File: config.mk
export PLATFORM = asap7
export DESIGN_NAME = ball_engine
export DESIGN_NICKNAME = d
export VERILOG_FILES = /design/src/rtl/pong_pkg.sv /design/src/rtl/score_counter.sv /design/src/rtl/ball_engine.sv
export SDC_FILE = /design/constraint.sdc
export NUM_CORES = 1
export LEC_CHECK = 0
export ABC_AREA = 1
export BUFFER_PORTS_ARGS = -buffer_cell BUFx2_ASAP7_75t_R
export CAP_MARGIN = 40
export CELL_PAD_IN_SITES_DETAIL_PLACEMENT = 1
export CELL_PAD_IN_SITES_GLOBAL_PLACEMENT = 1
export CORE_ASPECT_RATIO = 0.5
export CORE_MARGIN = 1
export CORE_UTILIZATION = 45
export CORNER = TC
export DETAILED_ROUTE_END_ITERATION = 16
export PLACE_DENSITY = 0.88
export SYNTH_ARGS = -nofsm -noshare
export SYNTH_HDL_FRONTEND = slang
export SYNTH_SLANG_ARGS = --single-unit
File: constraint.sdc
# times in ps, capacitances in fF
create_clock -name bclk -period 520 [get_ports bclk]
set_input_delay 52 -clock bclk [delete_from_list [all_inputs] [get_ports bclk]]
set_output_delay 52 -clock bclk [all_outputs]
set_load 0.5 [all_outputs]
File: src/rtl/pong_pkg.sv
// Shared types and default widths for the pong ball engine.
package pong_pkg;

   localparam int COORD_W_DEF = 10;
   localparam int SPEED_W_DEF = 3;

   typedef enum logic [2:0] {
      S_IDLE  = 3'd0,
      S_SERVE = 3'd1,
      S_PLAY  = 3'd2,
      S_POINT = 3'd3,
      S_OVER  = 3'd4
   } state_t;

   localparam logic [1:0] PH_NONE = 2'b00;
   localparam logic [1:0] PH_P1   = 2'b01;
   localparam logic [1:0] PH_P2   = 2'b10;

endpackage

File: src/rtl/score_counter.sv
// One player's score: synchronous clear, increment, and a flag that the value
// about to be written equals the winning score.
module score_counter #(
   parameter int SCORE_W   = 4,
   parameter int MAX_SCORE = 9
) (
   input  logic               bclk,
   input  logic               reset,
   input  logic               clr,
   input  logic               inc,
   output logic [SCORE_W-1:0] count,
   output logic               reach_max
);

   logic [SCORE_W-1:0] count_q, count_d;

   always_comb begin
      count_d = count_q;
      if (clr) begin
         count_d = '0;
      end else if (inc) begin
         count_d = count_q + 1'b1;
      end
   end

   always_ff @(posedge bclk) begin
      if (reset) begin
         count_q <= '0;
      end else begin
         count_q <= count_d;
      end
   end

   assign count     = count_q;
   assign reach_max = (count_d == SCORE_W'(MAX_SCORE));

endmodule

File: src/rtl/ball_engine.sv
// Pong ball engine: serve/play/point FSM, ball motion with wall and paddle
// bounces, speed-up after repeated paddle hits, and per-player scoring.
module ball_engine
   import pong_pkg::*;
#(
   parameter int COORD_W     = COORD_W_DEF,
   parameter int FIELD_W     = 640,
   parameter int FIELD_H     = 360,
   parameter int X_MIN       = 2,
   parameter int Y_MIN       = 5,
   parameter int X_DEF       = 20,
   parameter int Y_DEF       = 20,
   parameter int SPEED_W     = SPEED_W_DEF,
   parameter int SERVE_TICKS = 60,
   parameter int SCORE_W     = 4,
   parameter int MAX_SCORE   = 9,
   parameter int HITS_PER_UP = 4
) (
   input  logic               bclk,
   input  logic               reset,
   input  logic               step,
   input  logic               serve,
   input  logic [SPEED_W-1:0] speed_init,
   input  logic [COORD_W-1:0] paddle1_x1,
   input  logic [COORD_W-1:0] paddle1_x2,
   input  logic [COORD_W-1:0] paddle2_x1,
   input  logic [COORD_W-1:0] paddle2_x2,
   output logic [COORD_W-1:0] ball_x,
   output logic [COORD_W-1:0] ball_y,
   output logic [SPEED_W-1:0] ball_speed,
   output logic [2:0]         state,
   output logic               ball_sound,
   output logic [1:0]         paddle_hit,
   output logic               point_p1,
   output logic               point_p2,
   output logic [SCORE_W-1:0] score1,
   output logic [SCORE_W-1:0] score2,
   output logic               game_over
);

   localparam int CW    = COORD_W + 1;
   localparam int SRV_W = (SERVE_TICKS > 0) ? $clog2(SERVE_TICKS + 1) : 1;
   localparam int HIT_W = $clog2(HITS_PER_UP + 1);
   localparam logic [CW-1:0] X_LO = CW'(X_MIN);
   localparam logic [CW-1:0] X_HI = CW'(FIELD_W - 4);
   localparam logic [CW-1:0] Y_LO = CW'(Y_MIN);
   localparam logic [CW-1:0] Y_HI = CW'(FIELD_H - 5);
   localparam logic [SPEED_W-1:0] SPD_MAX = '1;

   state_t             state_q, state_d;
   logic [COORD_W-1:0] x_q, x_d, y_q, y_d;
   logic               xdir_q, xdir_d, ydir_q, ydir_d;   // 1 = coordinate increasing
   logic [SPEED_W-1:0] spd_q, spd_d, spd_init;
   logic [SRV_W-1:0]   srv_q, srv_d;
   logic [HIT_W-1:0]   hits_q, hits_d;
   logic               sound_q, sound_d, pt1_q, pt1_d, pt2_q, pt2_d, over_q, over_d;
   logic [1:0]         phit_q, phit_d;
   logic               p1_scored_q, p1_scored_d;
   logic               score_clr, rally_reset;
   logic [1:0]         score_inc, score_max;
   logic [SCORE_W-1:0] score_val [2];
   logic [CW-1:0]      xw, yw, sw;
   logic               y_hit, y_miss, x_bounce;

   assign spd_init = (speed_init == '0) ? SPEED_W'(1) : speed_init;

   always_comb begin
      state_d     = state_q;
      x_d         = x_q;
      y_d         = y_q;
      xdir_d      = xdir_q;
      ydir_d      = ydir_q;
      spd_d       = spd_q;
      srv_d       = srv_q;
      hits_d      = hits_q;
      over_d      = over_q;
      p1_scored_d = p1_scored_q;
      sound_d     = 1'b0;
      phit_d      = PH_NONE;
      pt1_d       = 1'b0;
      pt2_d       = 1'b0;
      score_clr   = 1'b0;
      score_inc   = 2'b00;
      rally_reset = 1'b0;
      y_hit       = 1'b0;
      y_miss      = 1'b0;
      x_bounce    = 1'b0;
      xw          = CW'(x_q);
      yw          = CW'(y_q);
      sw          = CW'(spd_q);

      case (state_q)
         S_IDLE: if (serve) begin
            srv_d   = SRV_W'(SERVE_TICKS);
            state_d = S_SERVE;
         end
         S_SERVE: if (step) begin
            if (srv_q == '0) state_d = S_PLAY;
            else             srv_d   = srv_q - 1'b1;
         end
         S_PLAY: if (step) begin
            // Paddle lines: the pre-update x decides hit versus miss.
            if (!ydir_q && yw <= Y_LO + sw) begin
               if (xw >= CW'(paddle1_x1) && xw <= CW'(paddle1_x2)) begin
                  y_hit  = 1'b1;
                  y_d    = COORD_W'(Y_MIN);
                  phit_d = PH_P1;
               end else begin
                  y_miss      = 1'b1;
                  p1_scored_d = 1'b0;
               end
            end else if (ydir_q && yw + sw >= Y_HI) begin
               if (xw >= CW'(paddle2_x1) && xw <= CW'(paddle2_x2)) begin
                  y_hit  = 1'b1;
                  y_d    = COORD_W'(FIELD_H - 5);
                  phit_d = PH_P2;
               end else begin
                  y_miss      = 1'b1;
                  p1_scored_d = 1'b1;
               end
            end else begin
               y_d = ydir_q ? COORD_W'(yw + sw) : COORD_W'(yw - sw);
            end

            if (y_miss) begin
               y_d     = y_q;
               state_d = S_POINT;
            end else begin
               if (!xdir_q && xw <= X_LO + sw) begin
                  x_d      = COORD_W'(X_MIN);
                  x_bounce = 1'b1;
               end else if (xdir_q && xw + sw >= X_HI) begin
                  x_d      = COORD_W'(FIELD_W - 4);
                  x_bounce = 1'b1;
               end else begin
                  x_d = xdir_q ? COORD_W'(xw + sw) : COORD_W'(xw - sw);
               end
               if (x_bounce) xdir_d = !xdir_q;
               if (y_hit)    ydir_d = !ydir_q;
               sound_d = x_bounce | y_hit;
               if (y_hit) begin
                  if (hits_q + 1'b1 == HIT_W'(HITS_PER_UP)) begin
                     hits_d = '0;
                     if (spd_q != SPD_MAX) spd_d = spd_q + 1'b1;
                  end else begin
                     hits_d = hits_q + 1'b1;
                  end
               end
            end
         end
         S_POINT: begin
            score_inc = {!p1_scored_q, p1_scored_q};
            pt1_d     = p1_scored_q;
            pt2_d     = !p1_scored_q;
            if (|(score_inc & score_max)) begin
               state_d = S_OVER;
               over_d  = 1'b1;
            end else begin
               state_d     = S_IDLE;
               rally_reset = 1'b1;
            end
         end
         S_OVER: if (serve) begin
            score_clr   = 1'b1;
            over_d      = 1'b0;
            srv_d       = SRV_W'(SERVE_TICKS);
            state_d     = S_SERVE;
            rally_reset = 1'b1;
         end
         default: state_d = S_IDLE;
      endcase

      // New rally heads toward whoever conceded the last point.
      if (rally_reset) begin
         x_d    = COORD_W'(X_DEF);
         y_d    = COORD_W'(Y_DEF);
         xdir_d = 1'b1;
         ydir_d = p1_scored_q;
         spd_d  = spd_init;
         hits_d = '0;
      end
   end

   always_ff @(posedge bclk) begin
      if (reset) begin
         state_q     <= S_IDLE;
         x_q         <= COORD_W'(X_DEF);
         y_q         <= COORD_W'(Y_DEF);
         xdir_q      <= 1'b1;
         ydir_q      <= 1'b1;
         spd_q       <= spd_init;
         srv_q       <= '0;
         hits_q      <= '0;
         sound_q     <= 1'b0;
         phit_q      <= PH_NONE;
         pt1_q       <= 1'b0;
         pt2_q       <= 1'b0;
         over_q      <= 1'b0;
         p1_scored_q <= 1'b0;
      end else begin
         state_q     <= state_d;
         x_q         <= x_d;
         y_q         <= y_d;
         xdir_q      <= xdir_d;
         ydir_q      <= ydir_d;
         spd_q       <= spd_d;
         srv_q       <= srv_d;
         hits_q      <= hits_d;
         sound_q     <= sound_d;
         phit_q      <= phit_d;
         pt1_q       <= pt1_d;
         pt2_q       <= pt2_d;
         over_q      <= over_d;
         p1_scored_q <= p1_scored_d;
      end
   end

   genvar gi;
   generate
      for (gi = 0; gi < 2; gi++) begin : g_score
         score_counter #(
            .SCORE_W  (SCORE_W),
            .MAX_SCORE(MAX_SCORE)
         ) u_score (
            .bclk     (bclk),
            .reset    (reset),
            .clr      (score_clr),
            .inc      (score_inc[gi]),
            .count    (score_val[gi]),
            .reach_max(score_max[gi])
         );
      end
   endgenerate

   assign ball_x     = x_q;
   assign ball_y     = y_q;
   assign ball_speed = spd_q;
   assign state      = state_q;
   assign ball_sound = sound_q;
   assign paddle_hit = phit_q;
   assign point_p1   = pt1_q;
   assign point_p2   = pt2_q;
   assign score1     = score_val[0];
   assign score2     = score_val[1];
   assign game_over  = over_q;

endmodule

==> impl_results.md, run 1 <==
- Global-route wire length before repair: 2.91 mm
- Core Util, Final: 50.3%
- Most common cell after layout, fill and taps aside: INVx1
- Die W: about 21 µm
- CP Capture Type: register
- #FFs+latches synth: 52
- Most frequent cells in the layout: INVx1 (89), BUFx2 (86), NAND2x1 (81)
- Largest net degree at the start of global routing: 21
- Final clock skew: 5.29 ps
- RSZ-0062 raised after global routing: no
- Pwr Density: 7270 nW/µm²
- GP Congestion: 0.559
- Area growth, synth to finish: 9.01%
- Max Slew Vio Count: 0
- DP Wirelength: 1.49 mm
- Syn. warnings: 1
- Resized cells post-CTS: 0
- Relative slew margins: 54.2%
- Number of vias in the routed layout: 6109
- Leakage power: approximately 80 nW
- Net switching power: 0.000285 W
- Post-synth ARST share: 0%
- Clk sink count: 52
- CTS root buffer: BUFx4
- Setup tns final: 0 ps
- CTS max path bufs: 2
- H-tree levels: 2
- Wire length after detailed routing: 1.78 mm
- Power share of the combinational group: 59.7%
- Number of global-route vias before repair: slightly above 6000
- Most used DFF post-synth: DFFHQNx1
- Hold crit path type: primary input to register
- Power, Total: 0.000630 W
- Port Buf Inserts: 86
- Type of origin of the critical path: register
- GRT Total Usage: 9.44%
- Worst skew pair latency: about 61 ps
- Clock transition at path regs: 32 ps
- Post-route ant nets: 0
- Final setup fails: 0
- FP Rows: 34
- DRT iter0 DRCs: 96
- Final std cells w/o fill: 856
- Crit path time final: 467 ps
- Hold Buf Count CTS: 0
- DRC viols: 0
- Crit share post-route: 89.8%
- Syn nets: roughly 770
- Worst-Margin Slew: 147 ps
- Cell total after placement: between 800 and 900
- Internal: about 0.00034 W
- Clk pwr share: 10.4%
- Diode count: 0
- Setup Buffers After CTS: 0
- Maximum fanout along the worst path: 20
- Switch share: 45.2%
- Number of hold violations in the final report: 0
- Boundary pin count: between 80 and 90
- Via/cell ratio: 7.14
- Critical Path RT: 574 ps
- M3 WL: 899 µm
- Nets: about 840
- WS Path Type: register to register
- Post-synthesis cell count: ~700
- Sequential power share: 29.9%
- Grt ovf: 0
- Register area share after synthesis: 19.1%
- Status: finished, final reports clean
- Die ar.: 237 µm²
- Fmax: 2.14 GHz
- VDD IR max: 2.46 mV
- DRT M2 WL: 724 µm
- DR WL M4: around 120 µm
- Worst EP arrival: roughly 520 ps
- Initial Util: about 46%
- Share of cells above drive strength 1: 31.7%
- Die Y: 11.4 µm
- WL per Instance: 2.08 µm
- Syn Std Cell Area: 79.4 µm²
- Syn Area/Cell: 0.111 µm²
- Synth cell types: 38
- Max-cap violations: 0
- TritonCTS Buffers: 5
- Total core area: approximately 170 µm²
- Initial DRT Pass Iterations: 2
- TritonCTS clock tree: built
-- layout make-up --
type	instances	area (µm²)
sequential	52	15.2
timing repair buffer	97	7.29
inverter	102	4.67
multi-input combinational	529	56.7
fill	1273	85.4
clock buffer	7	0.744
tap	68	1.98
clock inverter	1	0.0729
-- flip-flops by register name (all words and copies together) (netlist names), 2 cells and up --
register / count
hits_q: 3
srv_q: 6
paddle_hit: 2
ball_x: 10
g_score.u_score.count: 8
ball_speed: 3
ball_y: 10
state: 3
-- cell usage after synthesis (all sizes together) (9+ instances only) --
cell	count	share of area, %
AND2	33	3.9
AO21	46	5.1
OA21	35	4.5
NOR2	83	9.4
NAND2	86	9.8
AOI21	62	9.1
AOI211	11	2.4
OR2	11	1.2
OA211	9	1.3
BUF	32	3.7
INV	102	5.9
XOR2	28	5.7
AND3	33	3.6
OAI21	37	5.4
DFFHQN	52	19
NAND3	11	2.4
-- critical path: stages, from the launching register on --
cell	delay (ps)
DFFHQNx1	92
NOR2x2	25
AND2x2	28
NAND2x1	14
OAI21x1	29
NAND3x2	30
OAI21x1	15
NAND2x1	22
INVx1	17
AOI21x1	35
OAI21x1	25
NOR2x2	54
OA21x2	43
AND2x4	18
-- through the flow --
step	setup slack, ps	hold WS (ps)	cell area, µm²
4_1_cts	51.5	24.9	86.6
6_report	52.8	26.1	86.6
2_1_floorplan	105	52.1	79.4
3_3_place_gp	66.4	53.8	85.8
3_5_place_dp	50.6	56.0	85.8
5_1_grt	29.7	23.8	86.6
-- worst paths after layout --
path                      start       endpoint  slack [ps]  cells past startpoint
hold / removal    speed_init[1]  ball_speed[1]          26                      5
setup / recovery      ball_y[4]      ball_x[8]          53                     13
hold reg to reg       hits_q[2]      hits_q[2]          56                      1
setup reg to reg      ball_y[4]      ball_x[8]          53                     13
-- power by group through the flow --
stage	combinational [W]	sequential, W	clock [W]
3_3_place_gp	0.000369	0.000193	0
5_1_grt	0.000395	0.000190	0.0000695
3_5_place_dp	0.000377	0.000194	0
2_1_floorplan	0.000346	0.000176	0
4_1_cts	0.000378	0.000188	0.0000656
6_report	0.000376	0.000188	0.0000655
-- metal layers --
metal / vias to the layer above / track usage (%) / part of all wire [%]
M1: 2471 / - / -
M5: 0 / 1.55 / 2.2
M4: 44 / 2.29 / 6.7
M2: 3367 / 20.8 / 41
M3: 227 / 20.7 / 50
M7: - / 0 / 0
M6: 0 / 0 / 0
-- cell families after synthesis --
| group | count (synthesis) | share of synthesized area [%] |
|---|---|---|
| compound gates | 212 | 30.0 |
| buf+inv | 134 | 9.56 |
| flops | 52 | 19.1 |
| simple gates | 279 | 33.7 |
| xor+xnor | 31 | 6.28 |
| fa+ha+maj | 7 | 1.43 |
No activity file was read; power rests on OpenSTA's default activity.
==> run 2: changes to the inputs <==
--- a/config.mk
+++ b/config.mk
@@ -12,10 +12,10 @@
 export CELL_PAD_IN_SITES_GLOBAL_PLACEMENT = 1
 export CORE_ASPECT_RATIO = 0.5
 export CORE_MARGIN = 1
-export CORE_UTILIZATION = 45
+export CORE_UTILIZATION = 30
 export CORNER = TC
 export DETAILED_ROUTE_END_ITERATION = 16
-export PLACE_DENSITY = 0.88
+export PLACE_DENSITY = 0.67
 export SYNTH_ARGS = -nofsm -noshare
 export SYNTH_HDL_FRONTEND = slang
 export SYNTH_SLANG_ARGS = --single-unit
==> constraint.sdc (replaced) <==
# times in ps, capacitances in fF
create_clock -name bclk -period 400 [get_ports bclk]
set_input_delay 40 -clock bclk [delete_from_list [all_inputs] [get_ports bclk]]
set_output_delay 40 -clock bclk [all_outputs]
set_load 0.5 [all_outputs]
==> run 2 against run 1 <==
Cell count is 12% higher; combinational power is 57% higher; hold slack lost 1.6 ps; maximum frequency increased by 17%; via count up 5.8%; core utilization down 13 points; clock skew down 2.0 ps; largest cell class unchanged.
==> impl_results.md, run 2 (synthesis gave the netlist of run 1 again) <==
- Pre-CTS setup slack: -13.2 ps (-63.8 ps)
- Worst Reg-to-Reg Cells: 13 (unchanged)
- Boundary pin count: 87 (unchanged)
- Maximum fanout along the worst path: 7 (-65%)
- DRT M2 WL: 813 µm (+12%)
- Clock transition at path regs: 19 ps (-13 ps)
- Cell total after placement: 925 (+9.1%)
- Final std cells w/o fill: 958 (+12%)
- Status: finished, final reports clean
- Port Buf Inserts: 86 (unchanged)
- Type of origin of the critical path: register
- Worst EP arrival: 441 ps (-80 ps)
- CTS root buffer: BUFx8
- Grt ovf: 0 (unchanged)
- Diode count: 0 (unchanged)
- Worst skew pair latency: 52 ps (-9 ps)
- Area of the multi-input gates: 57.3 µm² (+1.2%)
- Initial Util: 30.5% (-16 points)
- Fill count: 1669 (+31%)
- DP Wirelength: 1.63 mm (+9.7%)
- FP Rows: 42 (+24%)
- H-tree levels: 2 (unchanged)
- Max-cap violations: 0 (unchanged)
- Number of vias in the routed layout: 6462 (+5.8%)
- Relative slew margins: 68.5% (+14 points)
- TritonCTS Buffers: 5 (unchanged)
- Total core area: 260 µm² (+51%)
- Critical Path RT: 441 ps (-132 ps)
- Sequential cell area: 15.2 µm² (+0.29%)
- Final setup fails: 0 (unchanged)
- Leakage power: 99.5 nW (+24%)
- WHS Path Cells: 5 (unchanged)
- Number of hold violations in the final report: 0 (unchanged)
- Share of cells above drive strength 1: 39.8% (+8.1 points)
- DRC viols: 0 (unchanged)
- Die Y: 13.5 µm (+19%)
- Crit path time final: 400 ps (-67.6 ps)
- Post-route ant nets: 0 (unchanged)
- Pwr Density: 9900 nW/µm² (+36%)
- VDD IR max: 2.98 mV (+21%)
- Global-route wire length before repair: 3.15 mm (+8.1%)
- Fmax: 2.50 GHz (+17%)
- Die ar.: 338 µm² (+43%)
- Setup tns final: 0 ps (unchanged)
- Nets: 923 (+10%)
- Worst hold slack: 24.5 ps (-1.56 ps)
- Area growth, synth to finish: 21.9%
- M3 WL: 996 µm (+11%)
- GRT Total Usage: 7.26% (-2.2 points)
- CTS max path bufs: 2 (unchanged)
- Largest net degree at the start of global routing: 16 (-24%)
- Most common cell after layout, fill and taps aside: INVx1
- Worst-Margin Slew: 101 ps (-45.9 ps)
- Via/cell ratio: 6.75 (-5.5%)
- GP Congestion: 0.561 (+0.36%)
- WS Path Type: register to register
- Number of global-route vias before repair: 6463 (+5.8%)
- Hold crit path type: primary input to register
- Die W: 25.0 µm (+20%)
- WL per Instance: 2.06 µm (-0.93%)
- Max Slew Vio Count: 0 (unchanged)
- Crit share post-route: 99.9% (+10 points)
- Final clock skew: 3.31 ps (-1.99 ps)
- RSZ-0062 raised after global routing: yes
- Wire length after detailed routing: 1.98 mm (+11%)
- Clk sink count: 52 (unchanged)
- TritonCTS clock tree: built
- Setup WS post-layout: 0.450 ps (-52.4 ps)
- Most frequent cells in the layout: INVx1 (89), BUFx2 (87), BUFx3 (82)
- Initial DRT Pass Iterations: 3 (+1)
- DRT iter0 DRCs: 78 (-19%)
- CP Capture Type: register
- DR WL M4: 98 µm (-18%)
-- run 2: final timing paths --
path	startpoint	to	slack [ps]
hold reg to reg	hits_q[2]	hits_q[2]	54
setup / recovery	ball_speed[1]	ball_x[8]	0.5
hold / removal	speed_init[1]	ball_speed[1]	24
setup reg to reg	ball_speed[1]	ball_x[8]	0.5
-- run 2: worst max-delay path, stage by stage (launching register included) --
cell	delay, ps
DFFHQNx1	71
XOR2x1	42
AOI21x1	24
OAI21x1	27
NAND3x2	32
OAI21x1	15
NAND2x1	25
INVx1	15
AOI21x1	18
OAI21x1	20
NOR2x2	23
BUFx6f	27
OA21x2	25
AND2x4	18
-- run 2: layout make-up --
type / instances / area share, %
clock buffers: 8 / 1.55
inverters: 102 / 4.82
multi-input cells: 529 / 59.2
flip-flops and latches: 52 / 15.7
well taps: 84 / 2.53
repair buffers: 183 / 16.1
-- run 2: power by group --
group	switching [W]	internal [W]	leakage, nW
clock	0.0000567	0.0000748	2.11
sequential	0.0000360	0.000199	11.6
combinational	0.000305	0.000286	85.8
total	0.000398	0.000560	99.5
-- run 2: repair_timing --
item / in CTS / in global routing
hold buffers: 0 / 0
setup buffers: 12 / 11
resized for setup: 9 / 11
endpoints found under the setup margin: 7 / 31
pin swaps: 11 / 19
cloned: 0 / 2
-- run 2: per-layer routing --
layer / global-route usage [%] / share of wire, % / vias to the layer above
M2: 16.2 / 41 / 3539
M5: 2.10 / 3.4 / 0
M4: 1.57 / 5.0 / 82
M3: 15.2 / 50 / 201
M6: 0 / 0 / 0
M1: - / - / 2640
M7: 0 / 0 / -
-- run 2: per-stage QoR --
stage               utilization, %  power (W)  cell area (µm²)
floorplan                        -   0.000679             79.5
global route                  37.2   0.000997             96.8
detailed placement            35.4   0.000798             92.2
CTS                           36.6   0.000943             95.2
global placement              35.4   0.000792             92.2
finish                        37.2   0.000958             96.8
